[src/rtl/chaser_controller.sv]
// Command-driven LED chaser sequencer: prescaler, run/pause/idle, pattern modes.
// Optional CHASER_LAP_CNT_EN adds lap_done / lap_count outputs.
module chaser_controller #(
  parameter int WIDTH       = 8,
  parameter int DIV_W       = 16,
  parameter int DEFAULT_DIV = 4
) (
  input  logic             clk,
  input  logic             rst,
  input  logic             enable,
  input  logic             cmd_valid,
  output logic             cmd_ready,
  input  logic [2:0]       cmd_op,
  input  logic [DIV_W-1:0] cmd_arg,
  output logic [WIDTH-1:0] light,
  output logic [1:0]       state,
  output logic             step_pulse
`ifdef CHASER_LAP_CNT_EN
  ,
  output logic             lap_done,
  output logic [7:0]       lap_count
`endif
);

  typedef enum logic [1:0] {
    S_IDLE  = 2'd0,
    S_RUN   = 2'd1,
    S_PAUSE = 2'd2
  } st_t;

  localparam logic [2:0] OP_START = 3'd1;
  localparam logic [2:0] OP_STOP  = 3'd2;
  localparam logic [2:0] OP_PAUSE = 3'd3;
  localparam logic [2:0] OP_MODE  = 3'd4;
  localparam logic [2:0] OP_DIV   = 3'd5;
  localparam logic [2:0] OP_STEP  = 3'd6;

  st_t              st_q, st_n;
  logic [WIDTH-1:0] light_q, light_n;
  logic [1:0]       mode_q, mode_n;
  logic [DIV_W-1:0] div_q, div_n;
  logic [DIV_W-1:0] presc_q, presc_n;
  logic             dir_q, dir_n;
  logic             pulse_q, pulse_n;
  logic [WIDTH-1:0] adv_light;
  logic             adv_dir;
  logic             accept;
  logic             do_adv;

  function automatic logic [WIDTH-1:0] seed(input logic [1:0] m);
    if (m == 2'd1)
      seed = {1'b1, {(WIDTH-1){1'b0}}};
    else
      seed = {{(WIDTH-1){1'b0}}, 1'b1};
  endfunction

  assign cmd_ready  = enable;
  assign accept     = cmd_valid & enable;
  assign light      = light_q;
  assign state      = st_q;
  assign step_pulse = pulse_q & enable;

  // dir_q: 0 = moving toward MSB, 1 = moving toward LSB
  always_comb begin
    adv_light = light_q;
    adv_dir   = dir_q;
    unique case (mode_q)
      2'd0: adv_light = {light_q[WIDTH-2:0], light_q[WIDTH-1]};
      2'd1: adv_light = {light_q[0], light_q[WIDTH-1:1]};
      2'd2: begin
        if (!dir_q) begin
          adv_light = light_q << 1;
          if (adv_light[WIDTH-1]) adv_dir = 1'b1;
        end else begin
          adv_light = light_q >> 1;
          if (adv_light[0]) adv_dir = 1'b0;
        end
      end
      default: begin
        if (&light_q)
          adv_light = seed(2'd3);
        else
          adv_light = {light_q[WIDTH-2:0], 1'b1};
      end
    endcase
  end

  // An accepted command always pre-empts the prescaler in that cycle.
  always_comb begin
    st_n    = st_q;
    light_n = light_q;
    mode_n  = mode_q;
    div_n   = div_q;
    presc_n = presc_q;
    dir_n   = dir_q;
    pulse_n = 1'b0;
    do_adv  = 1'b0;
    if (accept) begin
      case (cmd_op)
        OP_START: begin
          st_n    = S_RUN;
          light_n = seed(mode_q);
          presc_n = '0;
          dir_n   = 1'b0;
        end
        OP_STOP: begin
          st_n    = S_IDLE;
          light_n = '0;
          presc_n = '0;
        end
        OP_PAUSE: begin
          if (st_q == S_RUN)
            st_n = S_PAUSE;
          else if (st_q == S_PAUSE)
            st_n = S_RUN;
        end
        OP_MODE: begin
          mode_n  = cmd_arg[1:0];
          presc_n = '0;
          dir_n   = 1'b0;
          if (st_q != S_IDLE) light_n = seed(cmd_arg[1:0]);
        end
        OP_DIV: begin
          div_n   = cmd_arg;
          presc_n = '0;
        end
        OP_STEP: do_adv = (st_q == S_PAUSE);
        default: ;
      endcase
    end else if (enable && st_q == S_RUN) begin
      if (presc_q == div_q) begin
        do_adv  = 1'b1;
        presc_n = '0;
      end else begin
        presc_n = presc_q + 1'b1;
      end
    end
    if (do_adv) begin
      light_n = adv_light;
      dir_n   = adv_dir;
      pulse_n = 1'b1;
    end
  end

  always_ff @(posedge clk) begin
    if (rst) begin
      st_q    <= S_IDLE;
      light_q <= '0;
      mode_q  <= 2'd0;
      div_q   <= DIV_W'(DEFAULT_DIV);
      presc_q <= '0;
      dir_q   <= 1'b0;
      pulse_q <= 1'b0;
    end else begin
      st_q    <= st_n;
      light_q <= light_n;
      mode_q  <= mode_n;
      div_q   <= div_n;
      presc_q <= presc_n;
      dir_q   <= dir_n;
      pulse_q <= pulse_n;
    end
  end

`ifdef CHASER_LAP_CNT_EN
  logic       lap_q, lap_n;
  logic [7:0] lcnt_q, lcnt_n;
  logic       lap_clr;

  assign lap_clr = accept &&
    (cmd_op == OP_START || cmd_op == OP_STOP || cmd_op == OP_MODE);
  assign lap_done  = lap_q & enable;
  assign lap_count = lcnt_q;

  always_comb begin
    lap_n  = 1'b0;
    lcnt_n = lcnt_q;
    if (lap_clr) begin
      lcnt_n = 8'd0;
    end else if (do_adv && adv_light == seed(mode_q)) begin
      lap_n  = 1'b1;
      lcnt_n = lcnt_q + 8'd1;
    end
  end

  always_ff @(posedge clk) begin
    if (rst) begin
      lap_q  <= 1'b0;
      lcnt_q <= 8'd0;
    end else begin
      lap_q  <= lap_n;
      lcnt_q <= lcnt_n;
    end
  end
`endif

endmodule
[config.mk]
export PLATFORM = asap7
export DESIGN_NAME = chaser_controller
export DESIGN_NICKNAME = d
export VERILOG_FILES = /design/src/rtl/chaser_controller.sv
export SDC_FILE = /design/constraint.sdc
export NUM_CORES = 1
export LEC_CHECK = 0
export BUFFER_PORTS_ARGS = -buffer_cell BUFx2_ASAP7_75t_R
export CORE_MARGIN = 1
export CORE_UTILIZATION = 40
export CORNER = TC
export CTS_CLUSTER_DIAMETER = 8
export DETAILED_ROUTE_END_ITERATION = 12
export PLACE_DENSITY = 0.6
export SLEW_MARGIN = 25
export SYNTH_ARGS = -nofsm -noshare
export SYNTH_HDL_FRONTEND = slang
export SYNTH_SLANG_ARGS = --single-unit
export TNS_END_PERCENT = 20
[constraint.sdc]
# times in ps, capacitances in fF
create_clock -name clk -period 970 [get_ports clk]
set_clock_uncertainty 5 [all_clocks]
set_input_delay 97 -clock clk [delete_from_list [all_inputs] [get_ports clk]]
set_output_delay 97 -clock clk [all_outputs]
set_load 1 [all_outputs]
[asap7_excerpts/config.mk]
# From asap7/config.mk (excerpt)
# A value set with ?= is a default, which the design's own settings replace.
export DONT_USE_CELLS          = *x1p*_ASAP7* *xp*_ASAP7*
export DONT_USE_CELLS          += SDF* ICG*
export MIN_ROUTING_LAYER       ?= M2
export MIN_CLK_ROUTING_LAYER   ?= M4
export MAX_ROUTING_LAYER       ?= M7
[asap7_excerpts/tech.lef]
# From asap7/lef/asap7_tech_1x_201209.lef (excerpt)
LAYER M1
  TYPE ROUTING ;
  DIRECTION VERTICAL ;
  PITCH 0.036 ;
  WIDTH 0.018 ;
END M1
LAYER M2
  TYPE ROUTING ;
  DIRECTION HORIZONTAL ;
  WIDTH 0.018 ;
  PITCH 0.045 0.036 ;
END M2
LAYER M3
  TYPE ROUTING ;
  DIRECTION VERTICAL ;
  PITCH 0.036 ;
  WIDTH 0.018 ;
END M3
LAYER M4
  TYPE ROUTING ;
  DIRECTION HORIZONTAL ;
  PITCH 0.048 ;
  WIDTH 0.024 ;
END M4
LAYER M5
  TYPE ROUTING ;
  DIRECTION VERTICAL ;
  PITCH 0.048 ;
  WIDTH 0.024 ;
END M5
LAYER M6
  TYPE ROUTING ;
  DIRECTION HORIZONTAL ;
  PITCH 0.064 ;
  WIDTH 0.032 ;
END M6
LAYER M7
  TYPE ROUTING ;
  DIRECTION VERTICAL ;
  PITCH 0.064 ;
  WIDTH 0.032 ;
  TYPE ROUTING ;
  DIRECTION VERTICAL ;
END M7
# From asap7/lef/asap7sc7p5t_28_R_1x_220121a.lef (excerpt)
SITE asap7sc7p5t
  CLASS CORE ;
  SIZE 0.054 BY 0.270 ;
END asap7sc7p5t
[asap7_excerpts/setRC.tcl]
# From asap7/setRC.tcl (excerpt)
# kohm/um and fF/um, for estimates until the routed wires are extracted.
set_layer_rc -layer M2 -resistance 4.62311E-02 -capacitance 1.84542E-01
set_layer_rc -layer M3 -resistance 3.63251E-02 -capacitance 1.53955E-01
set_layer_rc -layer M4 -resistance 2.03083E-02 -capacitance 1.89434E-01
set_layer_rc -layer M5 -resistance 1.93005E-02 -capacitance 1.71593E-01
set_layer_rc -layer M6 -resistance 1.18619E-02 -capacitance 1.76146E-01
set_layer_rc -layer M7 -resistance 1.25311E-02 -capacitance 1.47030E-01
set_wire_rc -signal -resistance 3.23151E-02 -capacitance 1.73323E-01
set_wire_rc -clock -resistance 5.13971E-02 -capacitance 1.44549E-01
[asap7_excerpts/cells.lib]
/* Parts of the Liberty data used for synthesis and timing (excerpt, values as in the source). It
   holds, for a selection of cell families, the type with the most instances after synthesis of the
   first run. Some cells of the worst setup path after layout of the first run are included. Some of
   that path's arcs have their delay table, with only the index points near the path's slews and
   loads. Where several tables fit an arc's edges, the slowest sets its delay; tables that set no
   delay on this path are left out. Further tables are examples, with their first few index points
   only. All files have the units and conditions of the first. Everything else is left out. */
/* asap7/lib/NLDM/asap7sc7p5t_AO_RVT_TT_nldm_211120.lib.gz */
library (asap7sc7p5t_AO_RVT_TT_nldm_211120) {
  delay_model : table_lookup;
  capacitive_load_unit (1,ff);
  leakage_power_unit : "1pW";
  time_unit : "1ps";
  voltage_unit : "1V";
  nom_temperature : 25;
  nom_voltage : 0.7;
  operating_conditions (PVT_0P7V_25C) {
    process : 1;
    temperature : 25;
    voltage : 0.7;
  }
  lu_table_template (delay_template_7x7_x1) {
    variable_1 : input_net_transition;
    variable_2 : total_output_net_capacitance;
  }
  cell (AO221x1_ASAP7_75t_R) {
    area : 0.1458;
    pin (Y) {
      direction : output;
      function : "(A1 * A2) + (B1 * B2) + (C)";
      timing () {
        related_pin : "A2";
        timing_sense : positive_unate;
        timing_type : combinational;
        when : "(A1 * B1 * !B2 * !C)";
        cell_fall (delay_template_7x7_x1) {
          index_1 ("40, 80");
          index_2 ("1.44, 2.88");
          values ( \
            "40.4554, 46.4079", \
            "46.3394, 52.4755" \
          );
        }
      }
    }
    pin (A1) {
      direction : input;
      capacitance : 0.47191;
    }
    pin (A2) {
      direction : input;
      capacitance : 0.437606;
    }
    pin (B1) {
      direction : input;
      capacitance : 0.517836;
    }
    pin (B2) {
      direction : input;
      capacitance : 0.484954;
    }
    pin (C) {
      direction : input;
      capacitance : 0.481658;
    }
  }
}
/* asap7/lib/NLDM/asap7sc7p5t_INVBUF_RVT_TT_nldm_220122.lib.gz */
library (asap7sc7p5t_INVBUF_RVT_TT_nldm_211120) {
  cell (INVx1_ASAP7_75t_R) {
    area : 0.04374;
    leakage_power () {
      value : 51.1588;
    }
    pin (Y) {
      direction : output;
      function : "!A";
    }
    pin (A) {
      direction : input;
      capacitance : 0.619928;
    }
  }
}
/* asap7/lib/NLDM/asap7sc7p5t_OA_RVT_TT_nldm_211120.lib.gz */
library (asap7sc7p5t_OA_RVT_TT_nldm_211120) {
  cell (OA211x2_ASAP7_75t_R) {
    area : 0.11664;
    leakage_power () {
      value : 158.446;
    }
    pin (Y) {
      direction : output;
      function : "(A1 * B * C) + (A2 * B * C)";
    }
    pin (A1) {
      direction : input;
      capacitance : 0.488092;
    }
    pin (A2) {
      direction : input;
      capacitance : 0.516908;
    }
    pin (B) {
      direction : input;
      capacitance : 0.393812;
    }
    pin (C) {
      direction : input;
      capacitance : 0.404454;
    }
  }
}
/* asap7/lib/NLDM/asap7sc7p5t_SEQ_RVT_TT_nldm_220123.lib */
library (asap7sc7p5t_SEQ_RVT_TT_nldm_220123) {
  lu_table_template (delay_template_7x7) {
    variable_1 : input_net_transition;
    variable_2 : total_output_net_capacitance;
  }
  power_lut_template (passive_power_template_7x1) {
    variable_1 : input_transition_time;
  }
  cell (DFFHQNx1_ASAP7_75t_R) {
    area : 0.2916;
    leakage_power () {
      value : 229.737;
    }
    pin (QN) {
      direction : output;
      function : "IQN";
      timing () {
        related_pin : "CLK";
        timing_sense : non_unate;
        timing_type : rising_edge;
        cell_fall (delay_template_7x7) {
          index_1 ("40, 80");
          index_2 ("2.88, 5.76");
          values ( \
            "69.5821, 82.014", \
            "77.3232, 89.7627" \
          );
        }
      }
    }
    pin (CLK) {
      direction : input;
      capacitance : 0.474736;
      internal_power () {
        when : "(!D * !QN)";
        fall_power (passive_power_template_7x1) {
          index_1 ("5, 10");
          values ( \
            "0.573837, 0.570405" \
          );
        }
      }
    }
    pin (D) {
      direction : input;
      capacitance : 0.558822;
    }
    ff (IQN,IQNN) {
      clocked_on : "CLK";
      next_state : "!D";
    }
  }
}
/* asap7/lib/NLDM/asap7sc7p5t_SIMPLE_RVT_TT_nldm_211120.lib.gz */
library (asap7sc7p5t_SIMPLE_RVT_TT_nldm_211120) {
  lu_table_template (delay_template_7x7_x1) {
    variable_1 : input_net_transition;
    variable_2 : total_output_net_capacitance;
  }
  cell (NAND2x1_ASAP7_75t_R) {
    area : 0.08748;
    leakage_power () {
      value : 91.2355;
    }
    pin (Y) {
      direction : output;
      function : "(!A) + (!B)";
    }
    pin (A) {
      direction : input;
      capacitance : 0.990183;
    }
    pin (B) {
      direction : input;
      capacitance : 0.990331;
    }
  }
  cell (NAND3x2_ASAP7_75t_R) {
    area : 0.2916;
    pin (Y) {
      direction : output;
      function : "(!A) + (!B) + (!C)";
      timing () {
        related_pin : "C";
        timing_sense : negative_unate;
        timing_type : combinational;
        cell_rise (delay_template_7x7_x1) {
          index_1 ("10, 20, 40, 80");
          index_2 ("1.44, 2.88, 5.76");
          values ( \
            "16.2446, 19.3712, 25.4416", \
            "19.8865, 22.8768, 28.9642", \
            "26.763, 30.3928, 36.5125", \
            "37.1253, 41.7098, 49.9262" \
          );
        }
      }
    }
    pin (A) {
      direction : input;
      capacitance : 2.64384;
    }
    pin (B) {
      direction : input;
      capacitance : 2.58437;
    }
    pin (C) {
      direction : input;
      capacitance : 2.38467;
    }
  }
  cell (OR4x1_ASAP7_75t_R) {
    area : 0.10206;
    pin (Y) {
      direction : output;
      function : "(A) + (B) + (C) + (D)";
      timing () {
        related_pin : "D";
        timing_sense : positive_unate;
        timing_type : combinational;
        cell_fall (delay_template_7x7_x1) {
          index_1 ("10, 20, 40");
          index_2 ("0.72, 1.44");
          values ( \
            "37.6846, 41.7428", \
            "39.549, 43.6281", \
            "42.9612, 47.0284" \
          );
        }
      }
    }
    pin (A) {
      direction : input;
      capacitance : 0.596175;
    }
    pin (B) {
      direction : input;
      capacitance : 0.551855;
    }
    pin (C) {
      direction : input;
      capacitance : 0.547777;
    }
    pin (D) {
      direction : input;
      capacitance : 0.567232;
    }
  }
  cell (OR5x1_ASAP7_75t_R) {
    area : 0.11664;
    pin (Y) {
      direction : output;
      function : "(A) + (B) + (C) + (D) + (E)";
      timing () {
        related_pin : "A";
        timing_sense : positive_unate;
        timing_type : combinational;
        cell_fall (delay_template_7x7_x1) {
          index_1 ("10, 20");
          index_2 ("1.44, 2.88, 5.76, 11.52");
          values ( \
            "42.1319, 49.4016, 61.2732, 81.7868", \
            "44.2094, 51.4692, 63.3391, 83.8925" \
          );
        }
      }
    }
    pin (A) {
      direction : input;
      capacitance : 0.516661;
    }
    pin (B) {
      direction : input;
      capacitance : 0.469667;
    }
    pin (C) {
      direction : input;
      capacitance : 0.468006;
    }
    pin (D) {
      direction : input;
      capacitance : 0.468636;
    }
    pin (E) {
      direction : input;
      capacitance : 0.505944;
    }
  }
  cell (XOR2x1_ASAP7_75t_R) {
    area : 0.17496;
    pin (Y) {
      direction : output;
      function : "(A * !B) + (!A * B)";
      timing () {
        related_pin : "B";
        timing_sense : positive_unate;
        timing_type : combinational;
        when : "!A";
        cell_fall (delay_template_7x7_x1) {
          index_1 ("20, 40, 80");
          index_2 ("0.72, 1.44");
          values ( \
            "26.6761, 28.7041", \
            "32.6048, 34.7046", \
            "41.3836, 43.5247" \
          );
        }
      }
    }
    pin (A) {
      direction : input;
      capacitance : 1.519;
    }
    pin (B) {
      direction : input;
      capacitance : 1.52258;
    }
  }
}
# Use of the excerpt's cells after synthesis of the first run
# synth_cells_by_type
lib_cell	n	total_area_um2
DFFHQNx1	46	13.414
NAND2x1	25	2.187
INVx1	23	1.006
OA211x2	22	2.566
OR4x1	14	1.429
OR5x1	9	1.050
NAND3x2	1	0.292
XOR2x1	1	0.175
AO221x1	1	0.146
other types (29)	143	15.805
total	285	38.068

# Cell delays on the worst setup path of the routed design of the first run
# With extracted wires. A load is pins plus wire; the timer also models wire resistance, so a delay can differ from the table's value at that load.
# layout_path_start
path_kind	reg-to-reg
launch_clock_arrival_ps	57.4
# layout_path_arcs
lib_cell	arc	edges	wire_delay_in_ps	in_slew_ps	load_fF	arc_delay_ps	t_out_ps
DFFHQNx1	CLK to QN	rise to fall	0.0	45.0	4.76	78.3	135.7
XOR2x1	B to Y	fall to fall	0.7	49.8	0.67	34.6	171.1
OR4x1	D to Y	fall to fall	0.0	19.2	0.56	38.5	209.6
OR5x1	A to Y	fall to fall	0.0	12.6	3.81	53.5	263.1
OR3x1	C to Y	fall to fall	0.7	39.5	6.86	57.4	321.2
AO221x1	A2 to Y	fall to fall	2.1	55.8	2.37	46.6	369.8
NAND3x2	C to Y	fall to rise	0.2	24.4	0.63	19.6	389.7
# layout_path_end
arrival_ps	389.7
t_required_ps	1007.2
path_slack_ps	617.4

==> results of run 1 <==
sequential cells by signal, summed over array words and instances (netlist names):
name	count
presc_q	16
light	8
div_q	16
dir_q	1
mode_q	2
state	2
pulse_q	1
worst max-delay path by stage:
| stage | from | end | slack [ps] | cells after the start |
|---|---|---|---|---|
| 4_1_cts | presc_q[9]$_SDFFE_PP0P_ | light[0]$_SDFFE_PP0P_ | 618 | 6 |
| 3_5_place_dp | cmd_op[1] | presc_q[6]$_SDFFE_PP0P_ | 597 | 7 |
| 2_1_floorplan | cmd_op[2] | presc_q[6]$_SDFFE_PP0P_ | 622 | 7 |
| 5_1_grt | presc_q[9]$_SDFFE_PP0P_ | light[0]$_SDFFE_PP0P_ | 607 | 6 |
| 3_3_place_gp | enable | div_q[2]$_SDFFE_PP1P_ | 585 | 5 |
| 6_report | presc_q[9]$_SDFFE_PP0P_ | light[0]$_SDFFE_PP0P_ | 617 | 6 |
critical path: cells and delay by family, from the launching register on:
| kind | cells | cell delay (ps) |
|---|---|---|
| flip-flops | 1 | 78 |
| AND/OR/NAND/NOR | 4 | 169 |
| XOR/XNOR | 1 | 35 |
| AO/OA/AOI/OAI | 1 | 47 |
cell usage after synthesis (6+ instances only):
cell type / number
OR5x1: 9
OA22x2: 6
OR3x1: 11
INVx1: 23
OR2x2: 6
XOR2x2: 21
DFFHQNx1: 46
OAI21x1: 7
OA21x2: 8
AND3x1: 9
AOI21x1: 7
OR4x1: 14
AND2x2: 12
OA211x2: 22
NAND2x1: 25
AO21x1: 18
BUFx2: 11
where the power goes:
group	switching [uW]	total [uW]	internal, uW
Combinational	5.34	10.3	4.93
Clock	19.0	30.3	11.3
Sequential	0.833	57.4	56.6
per-layer routing:
layer	vias to the layer above	track usage	wire length, um
M4	29	0.0170	42
M1	1074	-	-
M6	0	0	0
M2	1451	0.165	325
M7	-	0	0
M5	0	0.0179	23
M3	109	0.115	325
per-stage QoR:
step | total power [uW] | utilization
2_1_floorplan | 68.0 | -
3_3_place_gp | 70.3 | 0.449
3_5_place_dp | 70.3 | 0.452
4_1_cts | 98.7 | 0.460
5_1_grt | 101 | 0.460
6_report | 98.0 | 0.460
area by class of cell:
type / instances / area, sq um / area share
timing repair buffer: 36 / 2.77 / 0.0655
sequential: 46 / 13.4 / 0.317
clock inverter: 1 / 0.102 / 0.00241
clock buffer: 7 / 0.642 / 0.0152
inverter: 24 / 1.06 / 0.0252
multi-input combinational: 199 / 22.3 / 0.526
tap: 70 / 2.04 / 0.0483
cells by family (layout without fill, tap and decap cells):
family / after synthesis / count (layout) / share of synthesized area
AOI/OAI and AO/OA: 76 / 76 / 0.229
xor gates and xnor gates: 24 / 24 / 0.101
DFF: 46 / 46 / 0.352
buffers and inverters: 40 / 68 / 0.0628
and+or+nand+nor: 99 / 99 / 0.254
==> metrics, run 1 <==
commonest non-fill, non-tap cell in the layout DFFHQNx1; Non-Filler Instances around 380; pwr dens approximately 2300 nW/um^2; IO Pins 35; CTS Root Cell BUFx2; register area share after synthesis 0.352; clk sinks 46; Reg2Reg Depth 6; Port Buf Inserts 34; r2r endpoint light[0]$_SDFFE_PP0P_; # diodes 0; Slew Viols, Final 0; distinct cell type count after synthesis 38; max frequency 2840 MHz; worst-skew pair later-pin latency just under 60 ps; CTS H-Tree Depth 2; R2R Setup Slk approximately 620 ps; clock slew at reported path FFs roughly 45 ps; RePlAce Congestion around 0.53; most frequent cells in the layout 46 x DFFHQNx1, 40 x BUFx2, 25 x NAND2x1, 23 x INVx1, 22 x OA211x2; Fin Setup TNS 0 ps; fin nets around 340; register bit count reported by yosys 46; Chip Height 11.8 um; Worst Hold Path Cells 2; minimum clock period ~350 ps; worst r2r src presc_q[9]$_SDFFE_PP0P_; Post-DP HPWL about 530 um; Post-CTS Hold Fix Bufs 0; antenna-violating nets left 0; max cap viols 0; cell taking the most area after synthesis DFFHQNx1; ys flop type DFFHQNx1; Hold EP div_q[4]$_SDFFE_PP0P_; Core Rows 35; worst endpoint required time ~1000 ps; final setup fails 0; Residual DRC 0; Die W ~12 um; WS Path Type reg2reg; Total GRT Usage 0.0643; Fin. Hold Viols 0; pre-CTS WS roughly 600 ps; Synth-to-Final Area Change 11.1%; Avg Cell Area, Syn about 0.13 sq um; average wire per standard cell around 1.9 um; WP data arrival roughly 390 ps; Cell Chain, Critical Path XOR2x1 -> OR4x1 -> OR5x1 -> OR3x1 -> AO221x1 -> NAND3x2; Initial Util 0.414; DP Cell Count ~380; full die area about 140 sq um; Final Instance Area roughly 42 sq um; Vias 2,663; Worst slew margin 0.570; Post-CTS Setup Repair Bufs 0; peak supply drop around 0.67 mV; clk buf depth 2; via count of the first global-routing pass roughly 2,400; top post-synthesis cells by area DFFHQNx1 35%, XOR2x2 8.8%, OA211x2 6.7%, NAND2x1 5.7%, AO21x1 4.1%; Crit Path Max Fanout 9; unrepaired setup endpoints after global routing no; DP Area around 42 sq um; post-cts resize count 0; Leak slightly below 0.04 uW; CTS tree built; Synthesis Warnings 1; Worst setup SP type flop; CTS buffer count 5; hold_sp cmd_arg[4]; share of the synthesized area in the top cell type 0.352; Post-Syn Area 38.1 sq um; ys async rst share 0; share of layout cells above drive strength 1 0.409; CP max stage delay 78 ps; Worst setup EP type flop; largest net degree at the start of global routing 24; Worst-Margin Slew 138 ps; final wirelength 716 um; DR iter-0 viols 56; total core area slightly above 90 sq um; total gr overflow 0; Slowest cell on crit path DFFHQNx1; first-pass GRT wire length 1160 um; class of the worst hold path in2reg; min setup slack post-route between 600 and 700 ps; status finished, final reports clean; Final Cycle Share 0.363; TritonRoute pass-1 iters 3; hold_ws 58.7 ps; fill cell instance count of the final layout 489; Synth Instances 285; post-synth net total about 300; post-DR vias/cell 6.95
Power figures use the tool's default switching activity.
==> run 2: changes to the inputs <==
- clock period: 970 -> 365 ps (I/O delays scaled with it)
==> run 2 against run 1 <==
- total power increased to 3.2 times the previous value
- worst setup slack got worse by 600 ps
- final cell count grew 4.7%
- routed wire length grew 6.0%
- worst hold slack got worse by 51 ps
- combinational power grew to 2.9 times the previous value
- sequential power increased to 2.7 times the previous value
- count of clock-buffer cells in the layout did not move
- utilization rose by 2.2 points
- critical path type unchanged
==> metrics, run 2 (synthesized netlist as in run 1, its figures left out) <==
status finished, final reports clean; r2r endpoint light[0]$_SDFFE_PP0P_; clock slew at reported path FFs 51 ps (+6 ps); Worst slew margin 0.664 (+0.0940); post-cts resize count 0 (unchanged); fill cell instance count of the final layout 489 (unchanged); Reg2Reg Depth 6 (unchanged); Post-DP HPWL 557 um (+4.2%); Final Cycle Share 0.948 (+0.585); Worst Hold Path Cells 3 (+1); peak supply drop 2.24 mV (+230%); max frequency 2890 MHz (+1.8%); WP data arrival 385 ps (-5 ps); WS Path Type reg2reg; Residual DRC 0 (unchanged); commonest non-fill, non-tap cell in the layout BUFx2; DR iter-0 viols 114 (+100%); RePlAce Congestion 0.540 (+2.4%); pwr dens 6990 nW/um^2 (+200%); TritonRoute pass-1 iters 3 (unchanged); total gr overflow 0 (unchanged); CP max stage delay 78 ps (about the same); crit path launch presc_q[9]$_SDFFE_PP0P_; Cell Chain, Critical Path XOR2x1 -> OR4x1 -> OR5x1 -> OR3x1 -> AO221x1 -> NAND3x2; fin nets 353 (+5.4%); worst-skew pair later-pin latency 61 ps (+3 ps); hold_ws 8.10 ps (-50.5 ps); minimum clock period 346 ps (-6.40 ps); final setup fails 0 (unchanged); most frequent cells in the layout 55 x BUFx2, 46 x DFFHQNx1, 25 x NAND2x1, 23 x INVx1, 22 x OA211x2; Crit Path Max Fanout 9 (unchanged); Post-CTS Hold Fix Bufs 15 (+15); register area 13.4 sq um (unchanged); average wire per standard cell 1.89 um (+1.2%); clk sinks 46 (unchanged); largest net degree at the start of global routing 33 (+38%); CTS tree built; Initial Util 0.414 (unchanged); total core area 91.9 sq um (unchanged); Total GRT Usage 0.0696 (+0.00528); CTS Root Cell BUFx2; max cap viols 0 (unchanged); Slowest cell on crit path DFFHQNx1; class of the worst hold path in2reg; clk buf depth 2 (unchanged); CTS H-Tree Depth 2 (unchanged); hold_sp cmd_arg[2]; R2R Setup Slk 19 ps (-599 ps); Fin Setup TNS 0 ps (unchanged); Leak 0.0418 uW (+5.3%); antenna-violating nets left 0 (unchanged); worst endpoint required time 404 ps (-604 ps); share of layout cells above drive strength 1 0.441 (+0.0321); Worst-Margin Slew 107 ps (-30.1 ps); Hold EP div_q[2]$_SDFFE_PP1P_; multi-input logic area 22.3 sq um (unchanged); IO Pins 35 (unchanged); first-pass GRT wire length 1240 um (+6.9%); Die W 11.8 um (unchanged); Chip Height 11.8 um (unchanged); full die area 138 sq um (unchanged); worst r2r src presc_q[9]$_SDFFE_PP0P_; via count of the first global-routing pass 2,589 (+8.6%); min setup slack post-route 18.8 ps (-599 ps); Worst setup SP type flop; unrepaired setup endpoints after global routing no; Slew Viols, Final 0 (unchanged); post-DR vias/cell 6.85 (-1.5%); Post-CTS Setup Repair Bufs 0 (unchanged); final wirelength 759 um (+6.0%); Vias 2,745 (+3.1%); Port Buf Inserts 34 (unchanged); Core Rows 35 (unchanged); # diodes 0 (unchanged); CTS buffer count 5 (unchanged); Worst setup EP type flop; Synth-to-Final Area Change 16.5%; Fin. Hold Viols 0 (unchanged); pre-CTS WS 29.0 ps (-568 ps)
-- run 2: changes by cell type in the layout (fill, tap and decap cells not counted), moves of 2 or more --
cell    delta
BUFx3      +4
BUFx24     +2
BUFx6f     -2
BUFx2     +15
-- run 2: through the flow --
step	total power (uW)	cells	util	cell area [sq um]
2_1_floorplan	181	285	-	38.1
3_3_place_gp	187	377	0.453	41.6
3_5_place_dp	187	377	0.453	41.6
4_1_cts	311	400	0.482	44.3
5_1_grt	317	401	0.483	44.3
6_report	310	401	0.483	44.3
-- run 2: cell type report --
| type | count | share of cell area |
|---|---|---|
| Multi-Input combinational cell | 199 | 0.502 |
| Sequential cell | 46 | 0.303 |
| Timing Repair Buffer | 54 | 0.0901 |
| Tap cell | 70 | 0.0460 |
| Clock buffer | 7 | 0.0280 |
| Inverter | 24 | 0.0240 |
| Clock inverter | 1 | 0.00723 |
-- run 2: report_power, final --
group,internal [uW],switching [uW]
sequential,150,2.17
clock,70.4,56.8
combinational,15.3,14.9
total,236,73.8
-- run 2: worst max path at each step --
| stage | to | slack (ps) | depth (start not counted) |
|---|---|---|---|
| 6_report | light[0]$_SDFFE_PP0P_ | 19 | 6 |
| 5_1_grt | light[0]$_SDFFE_PP0P_ | 10 | 6 |
| 4_1_cts | light[0]$_SDFFE_PP0P_ | 20 | 6 |
| 3_5_place_dp | light[0]$_SDFFE_PP0P_ | 29 | 6 |
| 3_3_place_gp | light[0]$_SDFFE_PP0P_ | 32 | 6 |
| 2_1_floorplan | light[0]$_SDFFE_PP0P_ | 42 | 7 |
-- run 2: worst max-delay path, delay by kind of cell (launching register included) --
family                    cells  cell delay (ps)
AOI/OAI and AO/OA             1               46
xor gates and xnor gates      1               34
and+or+nand+nor               4              166
DFF                           1               78
-- run 2: per-layer routing --
layer | track usage | routed length [um] | vias up
M7 | 0 | 0 | -
M6 | 0 | 0 | 0
M5 | 0.0245 | 37 | 0
M4 | 0.0205 | 53 | 34
M3 | 0.124 | 334 | 122
M2 | 0.173 | 334 | 1478
M1 | - | - | 1111
==> run 3: changes to the inputs <==
- CORE_MARGIN: 1 -> 1.5
- CORE_UTILIZATION: 40 -> 35
- GPL_TIMING_DRIVEN: default -> 0
- PLACE_DENSITY: 0.6 -> 0.54
==> run 3 against run 2 <==
- first-iteration DRC count down 68%
- via count is 0.73% lower
- total power grew 0.21%
- worst hold slack worse by 1.6 ps
- register-to-register slack got worse by 6 ps
- count of clock-buffer cells in the layout did not move
- final cell count increased by 3.7%
- routed wire length increased by 5.9%
- largest cell class unchanged
- highest routed layer unchanged
==> metrics, run 3 (synthesized netlist as in run 1, its figures left out) <==
total core area 106 sq um (+16%); Critical Path Sink light[0]$_SDFFE_PP0P_; M2 WL 373 um (+12%); Residual DRC 0 (unchanged); class of the worst hold path in2reg; top sig layer M5; Logic pwr share 0.104 (+0.007); DR iter-0 viols 37 (-68%); unrepaired setup endpoints after global routing no; WS Path Type reg2reg; Worst setup EP type flop; peak supply drop 2.29 mV (+2.3%); CTS tree built; max cap viols 0 (unchanged); IO Pins 35 (unchanged); Cell Chain, Critical Path XOR2x2 -> OR4x1 -> OR5x1 -> OR3x1 -> BUFx6f -> AO221x1 -> NAND3x2; sw frac 0.236 (-0.00198); crit path launch presc_q[2]$_SDFFE_PP0P_; WP buf/inv 1 (+1); Reg2Reg Depth 7 (+1); Psw 73.4 uW (-0.63%); minimum clock period 352 ps (+5.61 ps); cell count along the critical path 7 (+1); Fin. Hold Viols 0 (unchanged); worst-skew pair later-pin latency 61 ps (about the same); pwr dens 6860 nW/um^2 (-1.9%); clk sinks 46 (unchanged); CTS H-Tree Depth 2 (unchanged); average wire per standard cell 1.93 um (+2.1%); Reg power frac 0.490 (-0.002); Worst-Margin Slew 80.4 ps (-27.0 ps); CTS Root Cell BUFx2; Power, Total 311 uW (+0.21%); Core Rows 38 (+8.6%); CP max stage delay 81 ps (+3 ps); r2r endpoint light[0]$_SDFFE_PP0P_; DR WL M3 363 um (+8.7%); Worst setup SP type flop; post-DR vias/cell 6.55 (-4.3%); clock slew at reported path FFs 49 ps (-2 ps); M4 WL 50 um (-5.7%); most frequent cells in the layout 63 x BUFx2, 46 x DFFHQNx1, 25 x NAND2x1, 23 x INVx1, 22 x OA211x2; total gr overflow 0 (unchanged); RePlAce Congestion 0.530 (-1.9%); Port Buf Inserts 32 (-5.9%); hold_ws 6.47 ps (-1.64 ps); largest net degree at the start of global routing 17 (-48%); Vias 2,725 (-0.73%); Fin Setup TNS 0 ps (unchanged); worst endpoint required time 404 ps (about the same); clock share of power 0.407 (-0.003); full die area 180 sq um (+31%); fin nets 362 (+2.5%); status finished, final reports clean; Crit Path Max Fanout 9 (unchanged); CTS buffer count 5 (unchanged); WP data arrival 391 ps (+6 ps); first-pass GRT wire length 1280 um (+3.4%); Die W 13.4 um (+14%); final wirelength 804 um (+5.9%); Post-DP HPWL 590 um (+6.0%); Chip Height 13.4 um (+14%); Worst slew margin 0.749 (+0.0844); Total GRT Usage 0.0548 (-0.0147); family with the most delay on the worst path simple AND/OR/NAND/NOR gates; max frequency 2840 MHz (-1.6%); Synth-to-Final Area Change 18.9%; antenna-violating nets left 0 (unchanged); Initial Util 0.358 (-0.0566); Slew Viols, Final 0 (unchanged); commonest non-fill, non-tap cell in the layout BUFx2; final setup fails 0 (unchanged); share of layout cells above drive strength 1 0.456 (+0.0148); Slowest cell on crit path DFFHQNx1; via count of the first global-routing pass 2,521 (-2.6%); TritonRoute pass-1 iters 3 (unchanged); worst r2r src presc_q[2]$_SDFFE_PP0P_; clk buf depth 2 (unchanged); Internal 237 uW (+0.47%); # diodes 0 (unchanged); Leak 0.0429 uW (+2.7%); Final Cycle Share 0.964 (+0.0154); R2R Setup Slk 13 ps (-6 ps); post-cts resize count 0 (unchanged)
[run 3: cell count changes in the layout (fill, tap and decap cells not counted)]
cell    previous run  this run
BUFx5              0         1
BUFx3              4         3
BUFx6f             0         1
BUFx2             55        63
[run 3: routing by layer]
| metal | vias to the layer above | GRT usage |
|---|---|---|
| M6 | 0 | 0 |
| M7 | - | 0 |
| M4 | 13 | 0.0169 |
| M3 | 97 | 0.0982 |
| M1 | 1129 | - |
| M5 | 0 | 0.0135 |
| M2 | 1486 | 0.139 |
[run 3: worst register-to-register path, delay by kind of cell, from the launching register on]
family	cells	stage delay, ps
and+or+nand+nor	4	145
DFF	1	81
AOI/OAI and AO/OA	1	42
xor gates and xnor gates	1	40
buffers and inverters	1	23
[run 3: what timing repair did]
action                                 CTS  global route
setup buffers                            0             0
endpoints found under the hold margin   16             0
hold buffers                            15             0
[run 3: worst min-delay path by stage]
| stage | start | slack, ps | cells after the start | end |
|---|---|---|---|---|
| floorplan | cmd_arg[5] | 51 | 1 | div_q[5]$_SDFFE_PP0P_ |
| global placement | presc_q[1]$_SDFFE_PP0P_ | 66 | 2 | presc_q[1]$_SDFFE_PP0P_ |
| detailed placement | presc_q[15]$_SDFFE_PP0P_ | 67 | 2 | presc_q[15]$_SDFFE_PP0P_ |
| CTS | rst | 4 | 3 | light[0]$_SDFFE_PP0P_ |
| global route | cmd_arg[2] | 4 | 3 | div_q[2]$_SDFFE_PP1P_ |
| finish | cmd_arg[2] | 6 | 3 | div_q[2]$_SDFFE_PP1P_ |
[run 3: cell type report]
class,count,area (sq um)
clock buffer,7,1.24
inverter,24,1.06
multi-input combinational,199,22.3
sequential,46,13.4
timing repair buffer,47,3.43
fill,537,61.1
tap,76,2.22
clock inverter,1,0.321
buffer,16,1.33
[run 3: through the flow]
| step | worst slack, ps | cells | utilization | area [sq um] |
|---|---|---|---|---|
| global route | 6.31 | 416 | 0.426 | 45.3 |
| CTS | 15.8 | 416 | 0.426 | 45.3 |
| finish | 13.2 | 416 | 0.426 | 45.3 |
| global placement | 24.3 | 393 | 0.401 | 42.6 |
| detailed placement | 25.0 | 393 | 0.401 | 42.6 |
| floorplan | 41.8 | 285 | - | 38.1 |
[run 3: power groups by stage]
stage | clock network (uW) | logic (uW) | registers, uW
global placement | 0 | 29.6 | 159
floorplan | 0 | 21.8 | 159
detailed placement | 0 | 29.5 | 159
finish | 126 | 32.2 | 152
global route | 133 | 33.9 | 152
CTS | 128 | 32.3 | 152
